**config.mk**
```make
export PLATFORM = ihp-sg13g2
export DESIGN_NAME = pipe_ctrl_flat
export DESIGN_NICKNAME = d
export VERILOG_FILES = /design/src/rtl/ctrl_pkg.sv /design/src/rtl/pipe_ctrl_if.sv /design/src/rtl/pipe_ctrl_shadow.sv /design/src/rtl/pipe_ctrl.sv /design/src/flat_wrapper.sv
export SDC_FILE = /design/constraint.sdc
export NUM_CORES = 1
export LEC_CHECK = 0
export BUFFER_PORTS_ARGS = -buffer_cell sg13g2_buf_2
export CAP_MARGIN = 20
export CORE_UTILIZATION = 30
export DETAILED_ROUTE_END_ITERATION = 16
export SYNTH_ARGS = -nofsm -noshare
export SYNTH_HDL_FRONTEND = slang
export SYNTH_SLANG_ARGS = --single-unit
```
**constraint.sdc**
```tcl
create_clock -name clk -period 1.5 [get_ports clk]
set_input_delay 0.075 -clock clk [delete_from_list [all_inputs] [get_ports clk]]
set_output_delay 0.075 -clock clk [all_outputs]
set_load 0.005 [all_outputs]
```
**src/rtl/ctrl_pkg.sv**
```systemverilog
// Shared types and constants for the 5-stage pipeline hazard/flow controller.
package ctrl_pkg;

  localparam int unsigned REG_W = 4;
  localparam logic [REG_W-1:0] REG_ZERO = 4'd0;

  typedef struct packed {
    logic             v;
    logic             we;
    logic [REG_W-1:0] dst;
    logic             h;
  } sh_entry_t;

  typedef enum logic [1:0] {
    RUN,
    DRAIN,
    HALTED
  } state_t;

  // True when an in-flight entry will write register r.
  function automatic logic writes_reg(input sh_entry_t e, input logic [REG_W-1:0] r);
    return e.v && e.we && (e.dst == r);
  endfunction

endpackage

```
**src/rtl/pipe_ctrl_if.sv**
```systemverilog
// ID-stage hazard inputs, flush/redirect inputs and stage-control outputs of pipe_ctrl.
interface pipe_ctrl_if #(
  parameter int unsigned CNT_W = 16
);
  import ctrl_pkg::*;

  logic [REG_W-1:0] id_src0;
  logic             id_src0_rd;
  logic [REG_W-1:0] id_src1;
  logic             id_src1_rd;
  logic [REG_W-1:0] id_dst;
  logic             id_we;
  logic             id_hlt;
  logic             ex_jump;
  logic             mem_pcsrc;

  logic             pc_en;
  logic             if_id_en;
  logic             if_id_flush;
  logic             ex_bubble;
  logic             ex_mem_flush;
  logic             mem_wb_en;
  logic             hlt;
  logic [CNT_W-1:0] stall_cnt;
  logic [CNT_W-1:0] flush_cnt;

  modport master (
    output id_src0, id_src0_rd, id_src1, id_src1_rd, id_dst, id_we, id_hlt,
           ex_jump, mem_pcsrc,
    input  pc_en, if_id_en, if_id_flush, ex_bubble, ex_mem_flush, mem_wb_en,
           hlt, stall_cnt, flush_cnt
  );

  modport slave (
    input  id_src0, id_src0_rd, id_src1, id_src1_rd, id_dst, id_we, id_hlt,
           ex_jump, mem_pcsrc,
    output pc_en, if_id_en, if_id_flush, ex_bubble, ex_mem_flush, mem_wb_en,
           hlt, stall_cnt, flush_cnt
  );

endinterface

```
**src/rtl/pipe_ctrl_shadow.sv**
```systemverilog
// Three-entry shadow of in-flight destination writes (EX, MEM, WB).
module pipe_ctrl_shadow
  import ctrl_pkg::*;
(
  input  logic      clk,
  input  logic      rst,
  input  sh_entry_t ex_in,
  input  logic      flush_ex,
  input  logic      flush_mem,
  input  logic      freeze,
  output sh_entry_t sh_ex,
  output sh_entry_t sh_mem,
  output sh_entry_t sh_wb
);

  always_ff @(posedge clk or posedge rst) begin
    if (rst) begin
      sh_ex  <= '0;
      sh_mem <= '0;
      sh_wb  <= '0;
    end else if (!freeze) begin
      sh_wb  <= sh_mem;
      sh_mem <= flush_mem ? '0 : sh_ex;
      sh_ex  <= flush_ex  ? '0 : ex_in;
    end
  end

endmodule

```
**src/rtl/pipe_ctrl.sv**
```systemverilog
// Pipeline hazard and flow controller: RAW stall, branch/jump squash, halt drain and
// saturating stall/flush counters.
module pipe_ctrl
  import ctrl_pkg::*;
#(
  parameter int unsigned CNT_W = 16
) (
  input  logic       clk,
  input  logic       rst,
  pipe_ctrl_if.slave bus
);

  state_t           state_q, state_d;
  logic             id_v_q, id_v_d;
  logic             flush_ex, flush_mem, freeze;
  logic             stall_inc, flush_inc;
  logic             hit0, hit1, raw;
  logic [CNT_W-1:0] stall_cnt_q, flush_cnt_q;
  sh_entry_t        ex_in, sh_ex, sh_mem, sh_wb;

  assign ex_in = {id_v_q, bus.id_we, bus.id_dst, bus.id_hlt};

  pipe_ctrl_shadow u_shadow (
    .clk       (clk),
    .rst       (rst),
    .ex_in     (ex_in),
    .flush_ex  (flush_ex),
    .flush_mem (flush_mem),
    .freeze    (freeze),
    .sh_ex     (sh_ex),
    .sh_mem    (sh_mem),
    .sh_wb     (sh_wb)
  );

  // No register-file bypass: any in-flight writer of a read source blocks ID.
  always_comb begin
    hit0 = bus.id_src0_rd && (bus.id_src0 != REG_ZERO) &&
           (writes_reg(sh_ex, bus.id_src0) || writes_reg(sh_mem, bus.id_src0) ||
            writes_reg(sh_wb, bus.id_src0));
    hit1 = bus.id_src1_rd && (bus.id_src1 != REG_ZERO) &&
           (writes_reg(sh_ex, bus.id_src1) || writes_reg(sh_mem, bus.id_src1) ||
            writes_reg(sh_wb, bus.id_src1));
    raw  = id_v_q && (hit0 || hit1);
  end

  always_ff @(posedge clk or posedge rst) begin
    if (rst) begin
      state_q <= RUN;
      id_v_q  <= 1'b0;
    end else begin
      state_q <= state_d;
      id_v_q  <= id_v_d;
    end
  end

  always_comb begin
    state_d          = state_q;
    id_v_d           = 1'b1;
    flush_ex         = 1'b0;
    flush_mem        = 1'b0;
    freeze           = 1'b0;
    stall_inc        = 1'b0;
    flush_inc        = 1'b0;
    bus.pc_en        = 1'b1;
    bus.if_id_en     = 1'b1;
    bus.if_id_flush  = 1'b0;
    bus.ex_bubble    = 1'b0;
    bus.ex_mem_flush = 1'b0;
    bus.mem_wb_en    = 1'b1;

    if (state_q == HALTED) begin
      bus.pc_en     = 1'b0;
      bus.if_id_en  = 1'b0;
      bus.mem_wb_en = 1'b0;
      freeze        = 1'b1;
      id_v_d        = id_v_q;
    end else begin
      if (bus.mem_pcsrc) begin
        bus.if_id_flush  = 1'b1;
        bus.ex_bubble    = 1'b1;
        bus.ex_mem_flush = 1'b1;
        flush_ex         = 1'b1;
        flush_mem        = 1'b1;
        id_v_d           = 1'b0;
        flush_inc        = 1'b1;
      end else if (bus.ex_jump) begin
        bus.if_id_flush = 1'b1;
        bus.ex_bubble   = 1'b1;
        flush_ex        = 1'b1;
        id_v_d          = 1'b0;
        flush_inc       = 1'b1;
      end else if (raw) begin
        bus.pc_en     = 1'b0;
        bus.if_id_en  = 1'b0;
        bus.ex_bubble = 1'b1;
        flush_ex      = 1'b1;
        id_v_d        = id_v_q;
        stall_inc     = 1'b1;
      end else if (state_q == RUN && id_v_q && bus.id_hlt) begin
        state_d = DRAIN;
      end

      // A branch older than the HLT squashes it and must still redirect the PC.
      if (state_q == DRAIN) begin
        if (bus.mem_pcsrc && sh_ex.v && sh_ex.h) begin
          state_d = RUN;
        end else begin
          bus.pc_en       = 1'b0;
          bus.if_id_flush = 1'b1;
          id_v_d          = 1'b0;
          if (sh_mem.v && sh_mem.h) state_d = HALTED;
        end
      end
    end
  end

  always_ff @(posedge clk or posedge rst) begin
    if (rst) begin
      stall_cnt_q <= '0;
      flush_cnt_q <= '0;
    end else begin
      if (stall_inc && (stall_cnt_q != '1)) stall_cnt_q <= stall_cnt_q + CNT_W'(1);
      if (flush_inc && (flush_cnt_q != '1)) flush_cnt_q <= flush_cnt_q + CNT_W'(1);
    end
  end

  assign bus.hlt       = (state_q == HALTED);
  assign bus.stall_cnt = stall_cnt_q;
  assign bus.flush_cnt = flush_cnt_q;

endmodule

```
**src/flat_wrapper.sv**
```systemverilog
// flat-port wrapper written by rule: the top's interface ports become plain ports
module pipe_ctrl_flat import ctrl_pkg::*;
#(
  parameter int unsigned CNT_W = 16
)
  (clk, rst, bus_id_src0, bus_id_src0_rd, bus_id_src1, bus_id_src1_rd, bus_id_dst, bus_id_we, bus_id_hlt, bus_ex_jump, bus_mem_pcsrc, bus_pc_en, bus_if_id_en, bus_if_id_flush, bus_ex_bubble, bus_ex_mem_flush, bus_mem_wb_en, bus_hlt, bus_stall_cnt, bus_flush_cnt);
  pipe_ctrl_if #(.CNT_W(CNT_W)) bus_i ();
  input  logic clk;
  input  logic rst;
  input wire logic [$bits(bus_i.id_src0)-1:0] bus_id_src0;
  input wire logic [$bits(bus_i.id_src0_rd)-1:0] bus_id_src0_rd;
  input wire logic [$bits(bus_i.id_src1)-1:0] bus_id_src1;
  input wire logic [$bits(bus_i.id_src1_rd)-1:0] bus_id_src1_rd;
  input wire logic [$bits(bus_i.id_dst)-1:0] bus_id_dst;
  input wire logic [$bits(bus_i.id_we)-1:0] bus_id_we;
  input wire logic [$bits(bus_i.id_hlt)-1:0] bus_id_hlt;
  input wire logic [$bits(bus_i.ex_jump)-1:0] bus_ex_jump;
  input wire logic [$bits(bus_i.mem_pcsrc)-1:0] bus_mem_pcsrc;
  output wire logic [$bits(bus_i.pc_en)-1:0] bus_pc_en;
  output wire logic [$bits(bus_i.if_id_en)-1:0] bus_if_id_en;
  output wire logic [$bits(bus_i.if_id_flush)-1:0] bus_if_id_flush;
  output wire logic [$bits(bus_i.ex_bubble)-1:0] bus_ex_bubble;
  output wire logic [$bits(bus_i.ex_mem_flush)-1:0] bus_ex_mem_flush;
  output wire logic [$bits(bus_i.mem_wb_en)-1:0] bus_mem_wb_en;
  output wire logic [$bits(bus_i.hlt)-1:0] bus_hlt;
  output wire logic [$bits(bus_i.stall_cnt)-1:0] bus_stall_cnt;
  output wire logic [$bits(bus_i.flush_cnt)-1:0] bus_flush_cnt;
  assign bus_i.id_src0 = bus_id_src0;
  assign bus_i.id_src0_rd = bus_id_src0_rd;
  assign bus_i.id_src1 = bus_id_src1;
  assign bus_i.id_src1_rd = bus_id_src1_rd;
  assign bus_i.id_dst = bus_id_dst;
  assign bus_i.id_we = bus_id_we;
  assign bus_i.id_hlt = bus_id_hlt;
  assign bus_i.ex_jump = bus_ex_jump;
  assign bus_i.mem_pcsrc = bus_mem_pcsrc;
  assign bus_pc_en = bus_i.pc_en;
  assign bus_if_id_en = bus_i.if_id_en;
  assign bus_if_id_flush = bus_i.if_id_flush;
  assign bus_ex_bubble = bus_i.ex_bubble;
  assign bus_ex_mem_flush = bus_i.ex_mem_flush;
  assign bus_mem_wb_en = bus_i.mem_wb_en;
  assign bus_hlt = bus_i.hlt;
  assign bus_stall_cnt = bus_i.stall_cnt;
  assign bus_flush_cnt = bus_i.flush_cnt;
  pipe_ctrl #(.CNT_W(CNT_W)) u_core (.clk(clk), .rst(rst), .bus(bus_i));
endmodule
```
==> summary.md, run 1 <==
| Metric | Value |
|---|---|
| Status | completed |
| Die ar. | 27840 um2 |
| Max-fanout violation count | 0 |
| RSZ-0062 raised after global routing | yes |
| Crit end category | output port |
| Pwr Total | 2.565 mW |
| Vias per cell | 5.879 |
| Metal4 Wirelength | 130 um |
| Worst-path maximum fanout | 4 |
| Reg2reg start | u_core.u_shadow.sh_wb[1]$_DFFE_PP0N_ |
| Post-route DRC violation count | 0 |
| Clock root buffer | buf_4 |
| Die Y | 166.8 um |
| Post-synth cell types | 27 |
| Detailed placement HPWL | 7.763 mm |
| Total number of vias | 2281 |
| Hold_sp | bus_id_dst[0] |
| Initial cell density of the core | 30.85% |
| WL final | 9.923 mm |
| H-Tree Depth | 3 |
| Tap Cells | 0 |
| Dominant cells by area after synthesis | dfrbpq_1 (52%), xor2_1 (9.2%), nand2_1 (4.5%), xnor2_1 (4.5%), o21ai_1 (4.3%) |
| Fmax | 695.6 MHz |
| CTS Buf Count | 9 |
| PwrDens | 410.3 nW/um2 |
| DR WL/cell | 25.57 um |
| Area of the multi-input gates | 2435 um2 |
| HP Class | in2reg |
| Overall Global Routing Usage | 4.941% |
| Clk Latency, worst-skew pair | 0.24 ns |
| Final Max Slew Viols | 0 |
| FF-to-FF setup slack | 0.08 ns |
| Average size of a mapped cell | 17.86 um2 |
| CTS tree | done |
| Commonest non-fill, non-tap cell in the layout | buf_2 |
| Cells after synthesis | 292 |
| Final Cycle Share | 95.84% |
| Worst vdd ir | 3228 uV |
| Endpoint, Worst Hold | u_core.u_shadow.sh_ex[1]$_DFFE_PP0N_ |
| Filler instances | 1096 |
| GRT overflow | 0 |
| Nets | 409 |
| CP startpoint kind | flip-flop |
| Core footprint | 16900 um2 |
| Synth Warn # | 1 |
| Largest area contributor in the netlist | dfrbpq_1 |
| Uppermost routed layer | Metal4 |
| Worst Path Arrival | 1.36 ns |
| Fin. Hold Viols | 0 |
| Critical Path RT | 1.42 ns |
| Mapped cell area | 5215 um2 |
| Largest net degree at the start of global routing | 9 |
| Post-Syn Nets | 312 |
| Area grow syn2layout | 19.90% |
| Initial antenna violation count | 0 |
| P_leak | 693.1 nW |
| Final clock skew | 0.005153 ns |
| Sequential share of the synthesized area | 51.67% |
| Most frequent cells in the layout | buf_2 (63), dfrbpq_1 (50), xor2_1 (33) |
| Tmin final | 1.438 ns |
| Site row count | 34 |
| Sequential cell area | 2703 um2 |
| IO buf count | 58 |
| Register bit count reported by yosys | 55 |
| Vias in the first global route | 2467 |
| Final TNS setup | 0 ns |
| Hold depth | 3 |
| Slew headroom | 91.38% |
| Crit Path Category | reg2out |
| Metal3 wire len | 3.981 mm |
| # diodes | 0 |
| Routed Metal2 length | 5.811 mm |
| Maxcap violations | 0 |
| Share of layout cells above drive strength 1 | 25.26% |
| Reg2reg end | u_core.bus.stall_cnt[7]$_DFFE_PP0P_ |
| First-pass GRT wire length | 15.78 mm |
| Final worst slack | 0.06246 ns |
| Final setup fails | 0 |
| I/O pin cnt | 59 |
| Post-synth top area share | 51.67% |
| Die W | 166.8 um |
| Clk buf depth | 2 |
| Worst Hold Slack | 0.01651 ns |
| Worst-margin pin slew | 0.2162 ns |
| Worst-path clk slew | 0.05 ns |
| Drt initial violations | 97 |
| TritonRoute pass-1 iters | 4 |
| ANT nets after route | 0 |
| Sink Count | 55 |
| GP Congestion | 0.5059 |
| R2r worst-path depth | 10 |
| Place WS | 0.1008 ns |
[report_power, final]
part | internal (mW) | switching (mW) | total, mW
combinational | 0.0576 | 0.0655 | 0.123
sequential | 1.91 | 0.000963 | 1.91
clock | 0.223 | 0.304 | 0.528
[worst max-delay path by stage]
stage                                         startpoint                             endpoint  slack, ns  depth (start not counted)
global route        u_core.u_shadow.sh_wb[4]$_DFFE_PP0N_                            bus_pc_en      -0.09                          9
finish              u_core.u_shadow.sh_wb[1]$_DFFE_PP0N_                            bus_pc_en       0.06                          9
CTS                 u_core.u_shadow.sh_wb[4]$_DFFE_PP0N_  u_core.bus.stall_cnt[7]$_DFFE_PP0P_    -0.0007                         11
floorplan                                            rst  u_core.bus.flush_cnt[0]$_DFFE_PP0P_       0.25                          1
detailed placement  u_core.u_shadow.sh_wb[4]$_DFFE_PP0N_  u_core.bus.stall_cnt[7]$_DFFE_PP0P_       0.10                          9
global placement    u_core.u_shadow.sh_ex[4]$_DFFE_PP0N_  u_core.bus.stall_cnt[7]$_DFFE_PP0P_       0.12                          9
[metrics by stage]
stage / instance area [um2] / util (%) / cells
final: 6252 / 36.99 / 388
after floorplan: 5215 / - / 292
after detailed placement: 5839 / 34.54 / 366
after CTS: 6035 / 35.70 / 380
after global routing: 6252 / 36.99 / 388
after global placement: 5839 / 34.54 / 366
[final cells by class]
class	count	share of cell area, %
repair buffers	92	14.22
clock inverters	1	0.08706
multi-input cells	215	38.94
clock buffers	9	2.089
flip-flops and latches	55	43.24
inverters	16	1.422
[cell usage after synthesis]
cell and instances:
dfrbpq_1 55, inv_2 1, and2_1 3, nand3_1 13, nor4_2 3, nand3b_1 2
a21o_1 2, nand2_1 32, nor2_2 3, xor2_1 33, buf_1 4, nand4_1 12
o21ai_1 25, nor4_1 6, xnor2_1 16, and4_1 4, mux2_1 10, nor2_1 17
nor2b_1 1, nor3_1 11, a21oi_2 1, a22oi_1 2, and3_1 4, nand2b_1 10
inv_1 15, a21oi_1 5, buf_8 2
[critical path, cell delays in order (launching register included)]
cell,delay (ns)
dfrbpq_1,0.21
xor2_1,0.11
nor3_1,0.12
nand4_1,0.14
a21oi_2,0.12
nor2_2,0.07
buf_8,0.09
nor3_2,0.08
o21ai_1,0.09
buf_2,0.09
[logic make-up after synthesis]
kind of cell	share of synthesized area [%]
AOI/OAI and AO/OA	6.401
xor gates and xnor gates	13.64
buffers and inverters	3.166
DFF	51.67
muxes	3.480
and+or+nand+nor	21.64
[sequential cells by signal (all words and copies together) (netlist names)]
signal	cells
u_core.bus.stall_cnt	16
u_core.u_shadow.sh_ex	7
u_core.u_shadow.sh_mem	7
u_core.u_shadow.sh_wb	6
u_core.id_v_q	1
u_core.bus.flush_cnt	16
u_core.state_q	2
[routing by layer]
metal,up-vias,track usage (%)
Metal5,-,0
Metal4,0,0.1309
Metal3,24,7.378
Metal2,1022,12.94
Metal1,1235,-
[timing repair]
item	in CTS	in global routing
gates resized for setup	9	14
setup buffers	4	6
hold buffers	0	4
pin swaps	5	8
cloned	0	0
endpoints found under the hold margin	0	4
endpoints found under the setup margin	1	21
Note: power is estimated with default switching activity, not from simulation.
==> run 2: changes to the inputs <==
Settings changed: BUFFER_PORTS_ARGS -buffer_cell sg13g2_buf_2 to -buffer_cell sg13g2_buf_4.
==> summary.md, run 2 (synthesis gave the netlist of run 1 again) <==
| Metric | Value |
|---|---|
| Status | completed (unchanged) |
| CP cell instances | xor2_1, nor3_2, nand4_1, a21oi_2, nor2_2, buf_2, o21ai_1, o21ai_1, buf_4 (was xor2_1, nor3_1, nand4_1, a21oi_2, nor2_2, buf_8, nor3_2, o21ai_1, buf_2) |
| Crit path depth | 9 (unchanged) |
| CTS Buf Count | 9 (unchanged) |
| Metal3 wire len | 3.992 mm (was 3.981 mm) |
| Detailed placement HPWL | 7.751 mm (was 7.763 mm) |
| DR WL/cell | 25.50 um (was 25.57 um) |
| Sequential power share | 74.8% (was 74.6%) |
| Die W | 166.8 um (unchanged) |
| R2r worst-path depth | 9 (was 10) |
| Area of the multi-input gates | 2446 um2 (was 2435 um2) |
| Metal4 Wirelength | 294 um (was 130 um) |
| Area grow syn2layout | 23.80% (was 19.90%) |
| Sink Count | 55 (unchanged) |
| P_leak | 692.4 nW (was 693.1 nW) |
| Initial antenna violation count | 0 (unchanged) |
| Overall Global Routing Usage | 4.909% (was 4.941%) |
| CP startpoint kind | flip-flop (unchanged) |
| Sw Share | 14.35% (was 14.43%) |
| Tap Cells | 0 (unchanged) |
| Final TNS setup | 0 ns (unchanged) |
| Core footprint | 16900 um2 (unchanged) |
| Worst-margin pin slew | 0.2452 ns (was 0.2162 ns) |
| Site row count | 34 (unchanged) |
| WL final | 9.714 mm (was 9.923 mm) |
| Slew headroom | 90.22% (was 91.38%) |
| Fmax | 700.5 MHz (was 695.6 MHz) |
| Drt initial violations | 195 (was 97) |
| Place WS | 0.1004 ns (was 0.1008 ns) |
| Critical Path RT | 1.42 ns (about the same) |
| Tmin final | 1.427 ns (was 1.438 ns) |
| Worst-path maximum fanout | 4 (unchanged) |
| Placed insts | 366 (unchanged) |
| Sw power | 367.8 uW (was 370.2 uW) |
| Clock root buffer | buf_4 (unchanged) |
| Comb power frac | 4.7% (was 4.8%) |
| Max-fanout violation count | 0 (unchanged) |
| First-pass GRT wire length | 15.67 mm (was 15.78 mm) |
| Sequential cell area | 2714 um2 (was 2703 um2) |
| Final setup fails | 0 (unchanged) |
| Worst-path clk slew | 0.05 ns (about the same) |
| Hold depth | 3 (unchanged) |
| Fin. Hold Viols | 0 (unchanged) |
| IO buf count | 58 (unchanged) |
| Bufs and invs on worst path | 2 (unchanged) |
| Final worst slack | 0.07253 ns (was 0.06246 ns) |
| # diodes | 0 (unchanged) |
| Worst Path Arrival | 1.35 ns (was 1.36 ns) |
| Total number of vias | 2277 (was 2281) |
| Crit path max-delay cell type | dfrbpq_2 (was dfrbpq_1) |
| Final clock skew | 0.006816 ns (was 0.005153 ns) |
| Vias per cell | 5.976 (was 5.879) |
| Largest net degree at the start of global routing | 9 (unchanged) |
| Share of layout cells above drive strength 1 | 27.03% (was 25.26%) |
| I/O pin cnt | 59 (unchanged) |
| H-Tree Depth | 3 (unchanged) |
| Clock share of power | 20.6% (about the same) |
| Crit Path Category | reg2out (unchanged) |
| Most used cell, CP | o21ai_1 |
| Maxcap violations | 0 (unchanged) |
| Die ar. | 27840 um2 (unchanged) |
| Clk Latency, worst-skew pair | 0.23 ns (was 0.24 ns) |
| Final instance area | 6456 um2 (was 6252 um2) |
| ANT nets after route | 0 (unchanged) |
| Post-route DRC violation count | 0 (unchanged) |
| Final Max Slew Viols | 0 (unchanged) |
| CTS tree | done (unchanged) |
| TritonRoute pass-1 iters | 4 (unchanged) |
| Vias in the first global route | 2408 (was 2467) |
| Nets | 402 (was 409) |
| HP Class | in2reg (unchanged) |
| Post-Layout Cell Count | 381 (was 388) |
| Crit end category | output port (unchanged) |
| Final Cycle Share | 95.16% (was 95.84%) |
| RSZ-0062 raised after global routing | yes (unchanged) |
| GRT overflow | 0 (unchanged) |
| Routed Metal2 length | 5.425 mm (was 5.811 mm) |
| CP delay by family, top | compound AO/OA/AOI/OAI gates (was simple AND/OR/NAND/NOR gates) |
| Placed instance area | 6151 um2 (was 5839 um2) |
| PwrDens | 397.0 nW/um2 (was 410.3 nW/um2) |
| Commonest non-fill, non-tap cell in the layout | buf_4 (was buf_2) |
| Filler instances | 1052 (was 1096) |
| Crit path largest cell delay | 0.20 ns (was 0.21 ns) |
| Int Pwr | 2.194 mW (was 2.195 mW) |
| Die Y | 166.8 um (unchanged) |
| Clk buf depth | 2 (unchanged) |
| Initial cell density of the core | 30.85% (unchanged) |
| Most frequent cells in the layout | buf_4 (68), dfrbpq_1 (44), xor2_1 (33) (was buf_2 (63), dfrbpq_1 (50), xor2_1 (33)) |
| GP Congestion | 0.5009 (was 0.5059) |
| Worst vdd ir | 4215 uV (was 3228 uV) |
run 2: repair_timing:
action / in CTS / in global routing
pin swaps: 6 / 7
setup endpoints to repair: 2 / 14
setup buffers: 2 / 1
resized for setup: 10 / 15
hold endpoints to repair: 0 / 2
hold buffers: 0 / 2
run 2: worst register-to-register path: cells and delay by family (launching register included):
kind	cells	stage delay (ns)
buffers and inverters	2	0.23
flip-flops	1	0.20
XOR/XNOR	2	0.26
AND/OR/NAND/NOR	4	0.49
AO/OA/AOI/OAI	1	0.11
run 2: final timing paths:
path / startpoint / slack (ns) / endpoint
worst min register to register: u_core.bus.flush_cnt[4]$_DFFE_PP0P_ / 0.29 / u_core.bus.flush_cnt[4]$_DFFE_PP0P_
max in group asynchronous: rst / 0.91 / u_core.bus.stall_cnt[14]$_DFFE_PP0P_
worst max register to register: u_core.u_shadow.sh_wb[1]$_DFFE_PP0N_ / 0.09 / u_core.bus.stall_cnt[5]$_DFFE_PP0P_
min in group asynchronous: rst / 0.14 / u_core.bus.flush_cnt[6]$_DFFE_PP0P_
worst max-delay path: u_core.u_shadow.sh_wb[1]$_DFFE_PP0N_ / 0.07 / bus_pc_en
worst min-delay path: bus_id_we / 0.02 / u_core.u_shadow.sh_ex[5]$_DFFE_PP0N_
run 2: final cells by class:
type,count,share of cell area (%)
clock buffers,9,2.024
clock inverters,1,0.08432
inverters,16,1.377
repair buffers,85,16.58
flip-flops and latches,55,42.05
multi-input cells,215,37.89
run 2: stage by stage:
stage / util (%) / power, mW / hold slack (ns)
after floorplan: - / 1.996 / 0.1801
after global placement: 36.39 / 2.052 / 0.2555
after detailed placement: 36.39 / 2.052 / 0.2557
after CTS: 37.53 / 2.574 / 0.0009592
after global routing: 38.19 / 2.639 / 0.004705
final: 38.19 / 2.563 / 0.01504
run 2: per-layer routing:
metal,part of all wire (%),vias to the layer above,GRT usage [%]
Metal3,41,48,7.304
Metal1,-,1225,-
Metal2,56,1002,12.97
Metal4,3.0,2,0.04908
Metal5,0.010,-,0
run 2: power by group through the flow:
stage	clock network [mW]	registers (mW)	logic [mW]
after CTS	0.546	1.91	0.115
after floorplan	0	1.94	0.0537
after detailed placement	0	1.94	0.111
after global routing	0.595	1.91	0.132
final	0.527	1.92	0.120
after global placement	0	1.94	0.112
==> run 3: changes to the inputs <==
Settings changed: ABC_AREA set to 1, CORE_UTILIZATION 30 to 45, PLACE_DENSITY set to 0.67.
==> summary.md, run 3 <==
| Metric | Value |
|---|---|
| Final Cycle Share | 103.4% (was 95.16%) |
| CP delay by family, top | simple AND/OR/NAND/NOR gates (was compound AO/OA/AOI/OAI gates) |
| Cells after synthesis | 376 (was 292) |
| Hold depth | 3 (unchanged) |
| IO buf count | 58 (unchanged) |
| Place WS | -0.04476 ns (was 0.1004 ns) |
| Crit end category | flip-flop (was output port) |
| Crit path depth | 12 (was 9) |
| Site row count | 29 (was 34) |
| Initial antenna violation count | 0 (unchanged) |
| HP Class | in2reg (unchanged) |
| Status | finished with violations (was completed) |
| Fin. Hold Viols | 0 (unchanged) |
| Die Y | 147.0 um (was 166.8 um) |
| Top cells by count, synth | nand2_1 (56), nand3_1 (56), dfrbpq_1 (55), inv_1 (38), nor2_1 (24) (was dfrbpq_1 (55), xor2_1 (33), nand2_1 (32), o21ai_1 (25), nor2_1 (17)) |
| Slew headroom | 90.88% (was 90.22%) |
| DR WL/cell | 21.39 um (was 25.50 um) |
| PwrDens | 351.9 nW/um2 (was 397.0 nW/um2) |
| Clock share of power | 22.5% (was 20.6%) |
| CP startpoint kind | flip-flop (unchanged) |
| Worst-path clk slew | 0.06 ns (was 0.05 ns) |
| Int Pwr | 2.256 mW (was 2.194 mW) |
| Post-synth cell types | 26 (was 27) |
| WL final | 11.12 mm (was 9.714 mm) |
| Post-Syn Nets | 396 (was 312) |
| Sequential share of the synthesized area | 47.75% (was 51.67%) |
| Synth Warn # | 1 (unchanged) |
| Violated checks | setup timing |
| Tap Cells | 0 (unchanged) |
| Crit Path Category | reg2reg (was reg2out) |
| Metal4 Wirelength | 267 um (was 294 um) |
| Vias per cell | 5.471 (was 5.976) |
| Drt initial violations | 130 (was 195) |
| Share of layout cells above drive strength 1 | 29.23% (was 27.03%) |
| GRT overflow | 0 (unchanged) |
| Commonest non-fill, non-tap cell in the layout | buf_4 (unchanged) |
| RSZ-0062 raised after global routing | yes (unchanged) |
| Register bit count reported by yosys | 55 (unchanged) |
| Worst-margin pin slew | 0.2286 ns (was 0.2452 ns) |
| Maxcap violations | 0 (unchanged) |
| Final setup fails | 14 (was 0) |
| I/O pin cnt | 59 (unchanged) |
| GP Congestion | 0.4885 (was 0.5009) |
| Final instance area | 7459 um2 (was 6456 um2) |
| Worst vdd ir | 5938 uV (was 4215 uV) |
| Final worst slack | -0.05087 ns (was 0.07253 ns) |
| Clock root buffer | buf_4 (unchanged) |
| P_leak | 340.7 nW (was 692.4 nW) |
| Largest area contributor in the netlist | dfrbpq_1 (unchanged) |
| Crit path largest cell delay | 0.20 ns (about the same) |
| First-pass GRT wire length | 17.93 mm (was 15.67 mm) |
| Clk Latency, worst-skew pair | 0.24 ns (was 0.23 ns) |
| Average size of a mapped cell | 15.01 um2 (was 17.86 um2) |
| CTS Buf Count | 9 (unchanged) |
| Most frequent cells in the layout | buf_4 (69), buf_1 (67), nand3_1 (56) (was buf_4 (68), dfrbpq_1 (44), xor2_1 (33)) |
| ANT nets after route | 0 (unchanged) |
| Tmin final | 1.551 ns (was 1.427 ns) |
| R2r worst-path depth | 12 (was 9) |
| Sequential power share | 73.9% (was 74.8%) |
| Vias in the first global route | 2939 (was 2408) |
| Post-synth top area share | 47.75% (was 51.67%) |
| Post-route DRC violation count | 0 (unchanged) |
| Crit path max-delay cell type | dfrbpq_2 (unchanged) |
| Critical Path RT | 1.63 ns (was 1.42 ns) |
| Placed instance area | 6862 um2 (was 6151 um2) |
| Sw power | 369.0 uW (was 367.8 uW) |
| CP cell instances | inv_2, nor3_2, nand4_1, nor3_2, nand4_1, buf_2, buf_1, nor3_2, nand3_1, buf_2, nand3_1, nand2_1 (was xor2_1, nor3_2, nand4_1, a21oi_2, nor2_2, buf_2, o21ai_1, o21ai_1, buf_4) |
| Ys flop type | dfrbpq_1 (unchanged) |
| Comb power frac | 3.6% (was 4.7%) |
| Sink Count | 55 (unchanged) |
| Largest net degree at the start of global routing | 9 (unchanged) |
| Routed Metal2 length | 6.281 mm (was 5.425 mm) |
| Overall Global Routing Usage | 7.220% (was 4.909%) |
| CTS tree | done (unchanged) |
| Initial cell density of the core | 46.22% (was 30.85%) |
| Bufs and invs on worst path | 4 (was 2) |
| Clk buf depth | 2 (unchanged) |
| Most used cell, CP | nor3_2 (was o21ai_1) |
| Detailed placement HPWL | 8.521 mm (was 7.751 mm) |
| Nets | 535 (was 402) |
| Sw Share | 14.06% (was 14.35%) |
| Core footprint | 12210 um2 (was 16900 um2) |
| Mapped cell area | 5643 um2 (was 5215 um2) |
| Fmax | 644.8 MHz (was 700.5 MHz) |
| Area grow syn2layout | 32.19% (was 23.80%) |
| TritonRoute pass-1 iters | 5 (was 4) |
| Final Max Slew Viols | 0 (unchanged) |
| Max-fanout violation count | 0 (unchanged) |
| Dominant cells by area after synthesis | dfrbpq_1 (48%), nand3_1 (9.0%), nand2_1 (7.2%), xnor2_1 (5.9%), a21oi_1 (3.7%) (was dfrbpq_1 (52%), xor2_1 (9.2%), nand2_1 (4.5%), xnor2_1 (4.5%), o21ai_1 (4.3%)) |
| H-Tree Depth | 3 (unchanged) |
| Worst Path Arrival | 1.68 ns (was 1.35 ns) |
| Metal3 wire len | 4.568 mm (was 3.992 mm) |
| Total number of vias | 2845 (was 2277) |
| # diodes | 0 (unchanged) |
| Worst-path maximum fanout | 5 (was 4) |
| Die W | 147.0 um (was 166.8 um) |
| Die ar. | 21600 um2 (was 27840 um2) |
| Final clock skew | 0.01021 ns (was 0.006816 ns) |
## run 3: changes by cell type after synthesis, moves of 6 or more
cell / delta
nand3_1: +43
nand2_1: +24
a21oi_1: +18
nor2b_1: +10
mux2_1: -9
nand2b_1: -9
o21ai_1: -6
xnor2_1: +7
inv_1: +23
nor2_1: +7
xor2_1: -20
nor3_1: -6
nand2_2: +18
## run 3: power by group through the flow
stage                     sequential, mW  combinational, mW  clock (mW)
after detailed placement            1.97             0.0830           0
after CTS                           1.94             0.0935       0.610
after floorplan                     1.97             0.0334           0
final                               1.94             0.0938       0.591
after global placement              1.97             0.0814           0
after global routing                1.94              0.102       0.666
## run 3: cells by family (layout without fill, tap and decap cells)
family          Yosys count  after routing  synth area share (%)
compound gates           45             45                 7.362
xor+xnor                 36             36                 9.261
buf+inv                  51            195                 5.981
flops                    55             55                 47.75
mux                       1              1                0.3215
simple gates            188            188                 29.33
## run 3: worst paths after layout
| kind | from | end | slack, ns |
|---|---|---|---|
| max reg2reg | u_core.bus.flush_cnt[3]$_DFFE_PP0P_ | u_core.bus.flush_cnt[8]$_DFFE_PP0P_ | -0.05 |
| min in group asynchronous | rst | u_core.u_shadow.sh_mem[0]$_DFFE_PP0N_ | 0.23 |
| max | u_core.bus.flush_cnt[3]$_DFFE_PP0P_ | u_core.bus.flush_cnt[8]$_DFFE_PP0P_ | -0.05 |
| min | bus_mem_pcsrc | u_core.u_shadow.sh_mem[0]$_DFFE_PP0N_ | 0.05 |
| max in group asynchronous | rst | u_core.bus.stall_cnt[9]$_DFFE_PP0P_ | 0.97 |
| min reg2reg | u_core.u_shadow.sh_wb[6]$_DFFE_PP0N_ | u_core.u_shadow.sh_wb[6]$_DFFE_PP0N_ | 0.30 |
## run 3: worst register-to-register path, delay by kind of cell (launching register included)
kind,cells,stage delay [ns]
AND/OR/NAND/NOR,8,0.86
buffers and inverters,4,0.36
flip-flops,1,0.20
## run 3: layout make-up
type	instances	area, um2
clock inverter	1	5.443
timing repair buffer	139	1622
sequential	55	2718
multi-input combinational	270	2713
inverter	40	226.8
fill	659	4748
clock buffer	15	174.2
## run 3: what timing repair did
| item | CTS | global route |
|---|---|---|
| setup buffers | 4 | 16 |
| gates resized for setup | 12 | 34 |
| hold endpoints to repair | 6 | 0 |
| pin swaps | 3 | 26 |
| setup endpoints to repair | 17 | 36 |
| hold buffers | 6 | 0 |
## run 3: per-stage QoR
stage               instances  total power, mW  hold slack [ns]     TNS, ns  util [%]
floorplan                 376            2.003           0.1781      -1.834         -
global placement          479            2.049           0.2453           0     56.21
detailed placement        479            2.051           0.2489     -0.3227     56.21
CTS                       504            2.641          0.04249  -0.0001353     58.99
global route              520            2.703          0.02839      -3.990     61.10
finish                    520            2.625          0.05224     -0.5208     61.10
## run 3: layer usage
metal	GRT usage [%]	share of wire, %	up-vias
Metal5	0	0.036	-
Metal4	0.1282	2.4	2
Metal3	10.71	41	39
Metal2	19.06	56	1246
Metal1	-	-	1558
